==> src/rtl/spi_pkg.sv <==
// Shared types for the SPI register-access path: arbiter FSM states and the
// engine command payload.
package spi_pkg;

    localparam int unsigned SPI_ADDR_W = 8;
    localparam int unsigned SPI_DATA_W = 8;

    typedef enum logic [1:0] {
        ST_IDLE  = 2'd0,
        ST_ISSUE = 2'd1,
        ST_WAIT  = 2'd2,
        ST_RESP  = 2'd3
    } arb_state_t;

    typedef struct packed {
        logic                  wr;
        logic [SPI_ADDR_W-1:0] addr;
        logic [SPI_DATA_W-1:0] wdata;
    } spi_cmd_t;

endpackage

==> src/rtl/spi_req_arbiter_rr.sv <==
// Combinational round-robin picker: first asserted request at or after i_ptr,
// wrapping modulo N. Reusable for any shared resource.
module rr_arbiter #(
    parameter int unsigned N  = 4,
    parameter int unsigned PW = (N > 1) ? $clog2(N) : 1
) (
    input  logic [N-1:0]  i_req,
    input  logic [PW-1:0] i_ptr,
    output logic [N-1:0]  o_grant,
    output logic [PW-1:0] o_grant_idx,
    output logic          o_any
);

    logic [PW-1:0] w_j;

    // Scan from the farthest offset down so the nearest requester wins last.
    always_comb begin
        o_grant     = '0;
        o_grant_idx = '0;
        o_any       = |i_req;
        w_j         = '0;
        for (int k = int'(N) - 1; k >= 0; k--) begin
            w_j = PW'((int'(i_ptr) + k) % int'(N));
            if (i_req[w_j]) begin
                o_grant      = '0;
                o_grant[w_j] = 1'b1;
                o_grant_idx  = w_j;
            end
        end
    end

endmodule

==> src/rtl/spi_req_arbiter.sv <==
// Shares one SPI register-access engine between NUM_REQ requesters, one
// transaction outstanding, with round-robin grant and a response timeout.
module spi_req_arbiter
    import spi_pkg::*;
#(
    parameter int unsigned NUM_REQ        = 4,
    parameter int unsigned TIMEOUT_CYCLES = 1024
) (
    input  logic                             aclk,
    input  logic                             areset,
    input  logic [NUM_REQ-1:0]               req_valid,
    output logic [NUM_REQ-1:0]               req_ready,
    input  logic [NUM_REQ-1:0]               req_wr,
    input  logic [NUM_REQ*SPI_ADDR_W-1:0]    req_addr,
    input  logic [NUM_REQ*SPI_DATA_W-1:0]    req_wdata,
    output logic [NUM_REQ-1:0]               rsp_valid,
    output logic [SPI_DATA_W-1:0]            rsp_rdata,
    output logic                             rsp_err,
    output logic                             spi_cmd_valid,
    input  logic                             spi_cmd_ready,
    output logic                             spi_cmd_wr,
    output logic [SPI_ADDR_W-1:0]            spi_cmd_addr,
    output logic [SPI_DATA_W-1:0]            spi_cmd_wdata,
    input  logic                             spi_rsp_valid,
    input  logic [SPI_DATA_W-1:0]            spi_rsp_rdata
);

    localparam int unsigned PW = (NUM_REQ > 1) ? $clog2(NUM_REQ) : 1;
    localparam int unsigned TW = $clog2(TIMEOUT_CYCLES);

    arb_state_t           r_state;
    logic [PW-1:0]        r_rr_ptr;
    logic [PW-1:0]        r_grant_idx;
    logic [NUM_REQ-1:0]   r_grant;
    logic [TW-1:0]        r_timer;
    spi_cmd_t             r_cmd;
    logic                 r_cmd_valid;
    logic [NUM_REQ-1:0]   r_rsp_valid;
    logic [SPI_DATA_W-1:0] r_rsp_rdata;
    logic                 r_rsp_err;

    logic [NUM_REQ-1:0]   w_grant;
    logic [PW-1:0]        w_grant_idx;
    logic                 w_any;
    spi_cmd_t             w_sel;
    logic [PW-1:0]        w_ptr_next;

    rr_arbiter #(
        .N  (NUM_REQ),
        .PW (PW)
    ) u_rr (
        .i_req       (req_valid),
        .i_ptr       (r_rr_ptr),
        .o_grant     (w_grant),
        .o_grant_idx (w_grant_idx),
        .o_any       (w_any)
    );

    // Mux the granted requester's fields.
    always_comb begin
        w_sel = '0;
        for (int i = 0; i < int'(NUM_REQ); i++) begin
            if (w_grant[i]) begin
                w_sel.wr    = req_wr[i];
                w_sel.addr  = req_addr[i*SPI_ADDR_W +: SPI_ADDR_W];
                w_sel.wdata = req_wdata[i*SPI_DATA_W +: SPI_DATA_W];
            end
        end
    end

    assign w_ptr_next = (r_grant_idx == PW'(NUM_REQ - 1)) ? '0 : r_grant_idx + PW'(1);

    assign req_ready     = (r_state == ST_IDLE && !areset) ? w_grant : '0;
    assign rsp_valid     = r_rsp_valid;
    assign rsp_rdata     = r_rsp_rdata;
    assign rsp_err       = r_rsp_err;
    assign spi_cmd_valid = r_cmd_valid;
    assign spi_cmd_wr    = r_cmd.wr;
    assign spi_cmd_addr  = r_cmd.addr;
    assign spi_cmd_wdata = r_cmd.wdata;

    always_ff @(posedge aclk) begin
        if (areset) begin
            r_state     <= ST_IDLE;
            r_rr_ptr    <= '0;
            r_grant_idx <= '0;
            r_grant     <= '0;
            r_timer     <= '0;
            r_cmd       <= '0;
            r_cmd_valid <= 1'b0;
            r_rsp_valid <= '0;
            r_rsp_rdata <= '0;
            r_rsp_err   <= 1'b0;
        end else begin
            case (r_state)
                ST_IDLE: begin
                    if (w_any) begin
                        r_cmd       <= w_sel;
                        r_grant     <= w_grant;
                        r_grant_idx <= w_grant_idx;
                        r_cmd_valid <= 1'b1;
                        r_state     <= ST_ISSUE;
                    end
                end
                ST_ISSUE: begin
                    if (spi_cmd_ready) begin
                        r_cmd_valid <= 1'b0;
                        r_timer     <= '0;
                        r_state     <= ST_WAIT;
                    end
                end
                ST_WAIT: begin
                    r_timer <= r_timer + TW'(1);
                    // An engine response in the final cycle beats the timeout.
                    if (spi_rsp_valid) begin
                        r_rsp_rdata <= spi_rsp_rdata;
                        r_rsp_err   <= 1'b0;
                        r_rsp_valid <= r_grant;
                        r_state     <= ST_RESP;
                    end else if (r_timer == TW'(TIMEOUT_CYCLES - 1)) begin
                        r_rsp_rdata <= '0;
                        r_rsp_err   <= 1'b1;
                        r_rsp_valid <= r_grant;
                        r_state     <= ST_RESP;
                    end
                end
                ST_RESP: begin
                    r_rsp_valid <= '0;
                    r_rsp_rdata <= '0;
                    r_rsp_err   <= 1'b0;
                    r_rr_ptr    <= w_ptr_next;
                    r_state     <= ST_IDLE;
                end
                default: r_state <= ST_IDLE;
            endcase
        end
    end

endmodule

==> config.mk <==
export PLATFORM = asap7
export DESIGN_NAME = spi_req_arbiter
export DESIGN_NICKNAME = d
export VERILOG_FILES = /design/src/rtl/spi_pkg.sv /design/src/rtl/spi_req_arbiter_rr.sv /design/src/rtl/spi_req_arbiter.sv
export SDC_FILE = /design/constraint.sdc
export NUM_CORES = 1
export LEC_CHECK = 0
export BUFFER_PORTS_ARGS = -buffer_cell BUFx4_ASAP7_75t_R
export CAP_MARGIN = 20
export CORE_MARGIN = 1.2
export CORE_UTILIZATION = 51
export CORNER = TC
export CTS_CLUSTER_SIZE = 8
export DETAILED_ROUTE_END_ITERATION = 8
export PLACE_DENSITY = 0.82
export SLEW_MARGIN = 0
export SYNTH_ARGS = -nofsm -noshare
export SYNTH_HDL_FRONTEND = slang
export SYNTH_SLANG_ARGS = --single-unit
==> constraint.sdc <==
# times in ps, capacitances in fF
create_clock -name aclk -period 290 [get_ports aclk]
set_clock_uncertainty 10 [all_clocks]
set_input_delay 58 -clock aclk [delete_from_list [all_inputs] [get_ports aclk]]
set_output_delay 58 -clock aclk [all_outputs]
set_load 5 [all_outputs]
==> results of run 1 <==
==> synthesized netlist by cell type <==
master / count / area, um2
DFFHQNx1: 51 / 14.9
INVx1: 43 / 1.88
NAND2x1: 32 / 2.80
AO21x1: 31 / 2.71
OA211x2: 27 / 3.15
AO222x2: 17 / 2.97
AO32x1: 14 / 1.63
BUFx2: 11 / 0.802
OA21x2: 10 / 1.02
NOR2x1: 9 / 0.787
AOI21x1: 8 / 0.933
AND2x2: 7 / 0.612
BUFx6f: 7 / 1.02
OAI21x1: 7 / 0.816
OR3x1: 7 / 0.612
AND3x1: 5 / 0.437
OR4x1: 5 / 0.510
BUFx3: 4 / 0.350
OR2x2: 4 / 0.350
AO221x1: 3 / 0.437
AO22x1: 1 / 0.131
AOI221x1: 1 / 0.204
AOI22x1: 1 / 0.146
INVx2: 1 / 0.0583
INVx3: 1 / 0.0729
NAND3x2: 1 / 0.292
OR2x6: 1 / 0.175
OR3x2: 1 / 0.102
XOR2x2: 1 / 0.160
==> routing by layer <==
| metal | global-route usage [%] | wire (um) | up-vias |
|---|---|---|---|
| M7 | 0 | 0 | - |
| M5 | 4.13 | 85 | 0 |
| M2 | 20.2 | 340 | 1813 |
| M6 | 0 | 0 | 0 |
| M1 | - | - | 1396 |
| M4 | 3.18 | 113 | 83 |
| M3 | 17.7 | 439 | 236 |
==> cell usage in the layout, fill, tap and decap left out <==
master,n
AO21x1,31
AOI221x1,1
BUFx6f,11
OR2x6,1
OA21x2,10
AND3x1,5
AOI22x1,1
BUFx3,23
INVx3,2
INVx4,1
XOR2x2,1
OR3x2,1
OAI21x1,8
NOR2x1,9
OR2x2,4
OA211x2,27
AND2x2,7
BUFx4f,1
BUFx4,114
AO22x1,1
DFFHQNx1,49
AO221x1,3
AOI21x1,8
INVx2,1
NAND3x2,1
NAND2x1,32
OR4x1,5
BUFx2,6
DFFHQNx2,2
INVx1,43
AO222x2,17
OR3x1,7
AO32x1,14
==> through the flow <==
step / area [um2] / worst slack, ps / util, % / power, mW / std cells
finish: 55.9 / -33.8 / 73.4 / 0.504 / 511
global route: 55.9 / -43.0 / 73.4 / 0.518 / 511
CTS: 55.8 / -36.0 / 73.4 / 0.504 / 511
detailed placement: 54.4 / 2.88 / 71.5 / 0.419 / 497
global placement: 54.4 / 6.02 / 71.5 / 0.418 / 497
floorplan: 40.1 / 0.458 / - / 0.357 / 311
==> state kept, by name (all words and copies together), names as in the netlist <==
name,cells
spi_cmd_wr,1
r_grant,4
spi_cmd_wdata,8
rsp_rdata,8
r_grant_idx,2
spi_cmd_addr,8
rsp_err,1
spi_cmd_valid,1
r_rr_ptr,2
rsp_valid,4
r_timer,10
r_state,2
==> where the power goes <==
group          switching [mW]  internal (mW)
Clock                  0.0670         0.0241
Combinational          0.0779         0.0969
Sequential             0.0111          0.227
==> worst max path at each step <==
stage / slack, ps / end / cells after the start / startpoint
5_1_grt: -43 / req_ready[2] / 6 / r_rr_ptr[1]
3_5_place_dp: 3 / spi_cmd_addr[5] / 7 / req_valid[1]
6_report: -34 / req_ready[2] / 6 / r_rr_ptr[1]
4_1_cts: -36 / req_ready[2] / 6 / r_rr_ptr[1]
2_1_floorplan: 0.5 / req_ready[0] / 6 / req_valid[2]
3_3_place_gp: 6 / spi_cmd_addr[0] / 7 / req_valid[1]
==> cell families after synthesis <==
kind of cell	share of synthesized area, %
compound gates	35.3
simple gates	16.7
buf+inv	10.4
flops	37.1
xor+xnor	0.400
==> cell type report <==
class	count	area [um2]	share of cell area [%]
sequential	51	14.9	26.7
multi-input combinational	194	21.1	37.8
clock buffer	6	0.437	0.783
inverter	45	2.03	3.63
clock inverter	2	0.146	0.261
timing repair buffer	149	15.4	27.5
tap	64	1.87	3.34
==> critical path, cell delays in order, from the launching register on <==
cell	delay [ps]
DFFHQNx1	66
BUFx6f	24
INVx4	7
AO21x1	19
OA211x2	37
AND2x2	24
BUFx6f	19
==> what timing repair did <==
item,in CTS,in global routing
hold endpoints to repair,0,0
setup buffers,6,1
pin swaps,6,3
resized for setup,10,4
setup endpoints to repair,4,22
cloned,0,1
==> flow_summary.yaml, run 1 <==
timing:
  worst_hold_slack_ps: 7.99
  fin_tns_setup_ps: -110
  worst_slack_ps: -33.8
  max_freq_mhz: 3090
  final_max_slew_viol_count: 0
  tightest_slew_ps: 75.6
  hold_viol_final: 0
  rsz0062_at_grt: "yes"
  slew_headroom_pct: 76.4
  fin_crit_sh_pct: 112
  finalSetupViolations: 4
  fin_crit_ps: 324
die:
  die_x_um: 11.3
  core_um2: 76.0
  ios: 119
  die_h_um: 11.3
  start_util_pct: 52.7
  dieArea_um2: 127
  rows: 32
cells_and_area:
  antenna_cells: 0
  layout.nets: 530
  drive_gt1_share_pct: 51.5
  syn_to_final_growth_pct: 39.5
  fill_cells: 388
critical_path:
  crit_fanout: 4
  r2r_cells: 7
  worstSetupEndpointType: "output port"
  timing.rr.end: "spi_cmd_addr[5]"
  cp.required_ps: 222
  startpoint_type: "flip-flop"
  reg2reg_from: "r_rr_ptr[1]"
  critPathArrivalTime_ps: 256
  rrSetupSlack_ps: 8
  path_class: "flip-flop to output port"
status:
  violations: "setup timing"
  status: "complete, but fails checks"
synthesis:
  syn-cell-area_um2: 40.1
  synthCells: 311
  yosysWarningCount: 1
  avgSynthCellArea_um2: 0.129
  ys_seq_area_share_pct: 37.1
  synth-seq-cells: 51
  syn_nets: 395
  synth_cell_types: 29
clock_tree:
  cts_tree: "built"
  clk_path_buf_depth: 2
  cts_num_sinks: 51
  clk_latency_ps: 59
  path_clk_slew_ps: 48
  root_buffer: "BUFx2"
  hold_buffers: 0
  h-tree-depth: 2
  numCtsBuffers: 5
placed_design:
  dp_hpwl_um: 767
  io_buffer_count: 118
  routabilityCongestion: 0.573
grt:
  grt_pass1_wl_mm: 1.53
  grt.total_usage_pct: 9.23
  grt_start_max_net_pins: 46
  grt_overflow: 0
  grt_pass1_vias: 3303
min_path:
  min_path_type: "input pin to flip-flop"
  min_to: "rsp_rdata[5]"
  hold_start: "spi_rsp_rdata[5]"
  hold_depth: 2
detailed_routing:
  drc_errors: 0
  drtIter0Drc: 108
  ant_nets: 0
  drt-total-wl_um: 979
  vias: 3528
  viasPerCell: 6.90
  routedWlPerCell_um: 1.92
  dr.pass1.iters: 4
pwr:
  vdd_drop_max_mv: 3.09
  powerDensity_mw_per_mm2: 9020
  p_leak_nw: 54.7
job:
  drv_cap: 0
(Power assumes the default switching activity.)
==> run 2, diff against run 1 <==
--- a/config.mk
+++ b/config.mk
@@ -8,11 +8,12 @@
 export BUFFER_PORTS_ARGS = -buffer_cell BUFx4_ASAP7_75t_R
 export CAP_MARGIN = 20
 export CORE_MARGIN = 1.2
-export CORE_UTILIZATION = 51
+export CORE_UTILIZATION = 52
 export CORNER = TC
+export CTS_BUF_LIST = BUFx8_ASAP7_75t_R
 export CTS_CLUSTER_SIZE = 8
 export DETAILED_ROUTE_END_ITERATION = 8
-export PLACE_DENSITY = 0.82
+export PLACE_DENSITY = 0.84
 export SLEW_MARGIN = 0
 export SYNTH_ARGS = -nofsm -noshare
 export SYNTH_HDL_FRONTEND = slang
==> run 2 against run 1 <==
The flow still finishes with violations (setup timing). Largest power group unchanged. Critical path type unchanged. Total power up 9.5%. Sequential power is essentially flat. Critical path depth is the same.
==> flow_summary.yaml, run 2 (synthesis results as in run 1) <==
cells_and_area:
  final_cell_mix: "114 x BUFx4, 50 x DFFHQNx1, 43 x INVx1"
  antenna_cells: 0
  syn_to_final_growth_pct: 41.5
  largest_reg_flops: 10
  layout.nets: 534
  final_common_cell: "BUFx4"
  largest-register: "r_timer"
  drive_gt1_share_pct: 51.9
placed_design:
  routabilityCongestion: 0.565
  dp_hpwl_um: 788
  io_buffer_count: 118
  dpl_worst_slack_ps: 3.27
clock_tree:
  clk_path_buf_depth: 2
  cts_tree: "built"
  cts_num_sinks: 51
  root_buffer: "BUFx8"
  clk_latency_ps: 50
  hold_buffers: 0
  numCtsBuffers: 5
  path_clk_slew_ps: 20
  h-tree-depth: 2
timing:
  fin_crit_sh_pct: 107
  rsz0062_at_grt: "yes"
  worst_slack_ps: -20.4
  max_freq_mhz: 3220
  finalSetupViolations: 4
  final_max_slew_viol_count: 0
  hold_viol_final: 0
  tightest_slew_ps: 78.0
  fin_crit_ps: 310
  fin_tns_setup_ps: -70.7
  slew_headroom_pct: 75.6
critical_path:
  crit_slowest_cell: "DFFHQNx1"
  rrSetupSlack_ps: 3
  timing.rr.end: "spi_cmd_addr[4]"
  cp.required_ps: 222
  r2r_cells: 8
  path_class: "flip-flop to output port"
  critical_path.startpoint: "r_rr_ptr[1]"
  crit_fanout: 3
  critPathBufInv: 3
  worstSetupEndpointType: "output port"
  worstPathCellList: "BUFx3 -> INVx3 -> AO21x1 -> OA211x2 -> AND2x2 -> BUFx6f"
  startpoint_type: "flip-flop"
  slowest_delay_ps: 57
  critPathArrivalTime_ps: 242
  cp-endpoint: "req_ready[2]"
  reg2reg_from: "r_rr_ptr[1]"
  crit_cells: 6
  critPathTopFamily: "compound AO/OA/AOI/OAI gates"
detailed_routing:
  wl_m2_um: 313
  drt-total-wl_um: 978
  dr_wl_m4_um: 124
  drc_errors: 0
  highest-signal-layer: "M5"
  ant_nets: 0
  m3_length_um: 441
  vias: 3552
  drtIter0Drc: 90
  viasPerCell: 6.92
  dr.pass1.iters: 4
  routedWlPerCell_um: 1.91
grt:
  grt_start_max_net_pins: 46
  grt_pass1_vias: 3346
  grt_pass1_wl_mm: 1.54
  grt_overflow: 0
  grt.total_usage_pct: 9.50
status:
  violations: "setup timing"
  status: "complete, but fails checks"
die:
  ios: 119
  die_h_um: 11.2
  dieArea_um2: 125
  core_um2: 72.8
  start_util_pct: 55.0
  die_x_um: 11.2
  rows: 31
job:
  drv_cap: 0
pwr:
  vdd_drop_max_mv: 3.15
  p_leak_nw: 56.1
  powerDensity_mw_per_mm2: 9740
  total_power_uw: 552
min_path:
  min_path_type: "input pin to flip-flop"
[run 2: cell types whose count changed in the layout (fill, tap and decap cells not counted), sizes merged]
cell / previous run / this run
BUF: 155 / 159
INV: 47 / 48
OAI21: 8 / 7
[run 2: per-layer routing]
layer	vias up	global-route usage, %
M7	-	0
M6	0	0
M5	0	5.38
M4	82	2.65
M3	294	18.4
M2	1774	20.1
M1	1402	-
[run 2: repair_timing]
item / in CTS / in global routing
resized for setup: 10 / 4
pin swaps: 5 / 4
endpoints found under the setup margin: 10 / 20
setup buffers: 7 / 2
[run 2: where the power goes]
group          switching [mW]  leakage, nW  total, mW  internal [mW]
combinational          0.0778         43.3      0.177         0.0989
sequential             0.0109         11.4      0.240          0.229
clock                  0.0718         1.45      0.135         0.0636
total                   0.161         56.1      0.552          0.391
[run 2: layout make-up]
class / count / area (um2)
Inverter: 45 / 2.01
Timing Repair Buffer: 154 / 15.8
Tap cell: 62 / 1.81
Fill cell: 381 / 16.1
Sequential cell: 51 / 14.9
Clock inverter: 3 / 0.233
Multi-Input combinational cell: 193 / 21.0
Clock buffer: 5 / 0.875
[run 2: how the worst min path moves through the flow]
stage / startpoint / end / slack, ps / cells past startpoint
finish: spi_rsp_rdata[1] / rsp_rdata[1] / 26 / 2
CTS: spi_rsp_rdata[0] / rsp_rdata[0] / 25 / 2
global route: spi_rsp_rdata[1] / rsp_rdata[1] / 23 / 2
detailed placement: rsp_rdata[1] / rsp_rdata[1] / 57 / 2
floorplan: spi_rsp_rdata[0] / rsp_rdata[0] / 55 / 1
global placement: rsp_rdata[1] / rsp_rdata[1] / 57 / 2
[run 2: per-stage QoR]
step | cells | util, % | hold WS [ps] | area (um2)
2_1_floorplan | 311 | - | 55.0 | 40.1
3_3_place_gp | 498 | 75.1 | 56.5 | 54.6
3_5_place_dp | 498 | 75.1 | 57.1 | 54.6
4_1_cts | 512 | 77.6 | 24.9 | 56.5
5_1_grt | 513 | 77.9 | 23.0 | 56.7
6_report | 513 | 77.9 | 25.5 | 56.7
==> run 3, diff against run 2 <==
--- a/config.mk
+++ b/config.mk
@@ -14,6 +14,7 @@
 export CTS_CLUSTER_SIZE = 8
 export DETAILED_ROUTE_END_ITERATION = 8
 export PLACE_DENSITY = 0.84
+export SETUP_SLACK_MARGIN = 30.0
 export SLEW_MARGIN = 0
 export SYNTH_ARGS = -nofsm -noshare
 export SYNTH_HDL_FRONTEND = slang
==> constraint.sdc (replaced) <==
# times in ps, capacitances in fF
create_clock -name aclk -period 290 [get_ports aclk]
set_clock_uncertainty 10 [all_clocks]
set_input_delay 58 -clock aclk [delete_from_list [all_inputs] [get_ports aclk]]
set_output_delay 58 -clock aclk [all_outputs]
set_load 1 [all_outputs]
==> run 3 against run 2 <==
The run still ends with setup timing unresolved. Via count is 5.3% higher. Total power increased by 0.44%. Worst hold slack lost 1.9 ps. Critical path type unchanged. Largest cell class unchanged.
==> flow_summary.yaml, run 3 (synthesis results as in run 1) <==
critical_path:
  r2r_cells: 8
  rrSetupSlack_ps: -12
  critPathTopFamily: "flip-flops"
  critical_path.startpoint: "r_rr_ptr[0]"
  crit_cells: 5
  cp.required_ps: 222
  cp-endpoint: "req_ready[2]"
  slowest_delay_ps: 76
  critPathBufInv: 2
  startpoint_type: "flip-flop"
  crit_slowest_cell: "DFFHQNx2"
  worstPathCellList: "INVx3 -> OA21x2 -> OA211x2 -> AND2x4 -> BUFx6f"
  path_class: "flip-flop to output port"
  critPathArrivalTime_ps: 241
  timing.rr.end: "spi_cmd_wdata[4]"
  crit_fanout: 8
  reg2reg_from: "r_rr_ptr[1]"
  worstSetupEndpointType: "output port"
die:
  ios: 119
  rows: 31
  core_um2: 72.8
  start_util_pct: 55.0
  die_x_um: 11.2
  dieArea_um2: 125
  die_h_um: 11.2
job:
  drv_cap: 0
timing:
  worst_slack_ps: -19.3
  rsz0062_at_grt: "yes"
  fin_tns_setup_ps: -205
  fin_crit_ps: 309
  worst_hold_slack_ps: 23.7
  tightest_slew_ps: 90.1
  hold_viol_final: 0
  final_max_slew_viol_count: 0
  finalSetupViolations: 19
  fin_crit_sh_pct: 107
  max_freq_mhz: 3230
  slew_headroom_pct: 71.9
clock_tree:
  cts_tree: "built"
  root_buffer: "BUFx8"
  clk_path_buf_depth: 2
  clk_latency_ps: 50
  numCtsBuffers: 5
  cts_num_sinks: 51
  h-tree-depth: 2
  path_clk_slew_ps: 21
pwr:
  pwr-share-clk_pct: 26.5
  p_int_uw: 398
  power_frac_comb_pct: 30.4
  netSwitchingFraction_pct: 28.2
  powerDensity_mw_per_mm2: 9410
  p_leak_nw: 60.1
  seqPwrFrac_pct: 43.2
  p_sw_uw: 156
  vdd_drop_max_mv: 4.13
cells_and_area:
  fill_cells: 347
  syn_to_final_growth_pct: 47.1
  final_common_cell: "BUFx4"
  largest_reg_flops: 10
  antenna_cells: 0
  drive_gt1_share_pct: 53.2
  layout.nets: 545
  final_cell_mix: "114 x BUFx4, 49 x DFFHQNx1, 43 x INVx1"
  final_area_um2: 58.9
  largest-register: "r_timer"
detailed_routing:
  viasPerCell: 7.14
  vias: 3739
  dr.pass1.iters: 4
  drtIter0Drc: 144
  ant_nets: 0
  drt-total-wl_mm: 1.09
  routedWlPerCell_um: 2.07
  drc_errors: 0
placed_design:
  routabilityCongestion: 0.558
  place_area_um2: 54.6
  dp_hpwl_um: 805
  dpl_worst_slack_ps: 0.845
  io_buffer_count: 118
min_path:
  min_path_type: "input pin to flip-flop"
grt:
  grt_pass1_vias: 3461
  grt_start_max_net_pins: 46
  grt_pass1_wl_mm: 1.62
  grt_overflow: 0
  grt.total_usage_pct: 9.85
status:
  violations: "setup timing"
  status: "complete, but fails checks"
[run 3: cell types whose count changed in the layout (fill, tap and decap cells not counted), sizes merged]
| cell | delta |
|---|---|
| BUF | +9 |
| OAI21 | +2 |
| CKINVDC | +1 |
| INV | -1 |
[run 3: worst min-delay path by stage]
stage                                start           end  cells after the start
after floorplan           spi_rsp_rdata[0]  rsp_rdata[0]                      1
final                     spi_rsp_rdata[4]  rsp_rdata[4]                      2
after global routing      spi_rsp_rdata[4]  rsp_rdata[4]                      2
after global placement        rsp_rdata[1]  rsp_rdata[1]                      2
after detailed placement      rsp_rdata[1]  rsp_rdata[1]                      2
after CTS                 spi_rsp_rdata[5]  rsp_rdata[5]                      2
[run 3: area by class of cell]
cell class / instances / area (um2) / area share, %
clock buffers: 5 / 0.875 / 1.49
multi-input cells: 195 / 21.5 / 36.5
clock inverters: 3 / 0.554 / 0.941
inverters: 45 / 2.04 / 3.47
well taps: 62 / 1.81 / 3.07
flip-flops and latches: 51 / 14.9 / 25.3
repair buffers: 163 / 17.2 / 29.2
[run 3: power by group through the flow]
stage | clock network, mW | registers, mW | logic, mW
5_1_grt | 0.153 | 0.240 | 0.175
4_1_cts | 0.148 | 0.240 | 0.160
3_5_place_dp | 0 | 0.247 | 0.156
3_3_place_gp | 0 | 0.247 | 0.154
2_1_floorplan | 0 | 0.245 | 0.0986
6_report | 0.147 | 0.239 | 0.168
[run 3: timing repair]
item,CTS,global route
cloned,1,3
resized for setup,13,13
hold buffers,0,0
setup buffers,8,9
pin swaps,13,41
endpoints found under the setup margin,34,42
[run 3: metal layers]
layer / wire (um) / GRT usage [%] / vias up
M1: - / - / 1428
M2: 368 / 20.8 / 1947
M3: 515 / 19.6 / 286
M4: 116 / 2.55 / 78
M5: 86 / 5.05 / 0
M6: 0 / 0 / 0
M7: 0 / 0 / -
[run 3: through the flow]
| stage | power [mW] | std cells | util (%) |
|---|---|---|---|
| 2_1_floorplan | 0.344 | 311 | - |
| 3_3_place_gp | 0.401 | 495 | 75.1 |
| 3_5_place_dp | 0.403 | 495 | 75.1 |
| 4_1_cts | 0.547 | 512 | 78.5 |
| 5_1_grt | 0.568 | 524 | 80.9 |
| 6_report | 0.554 | 524 | 80.9 |
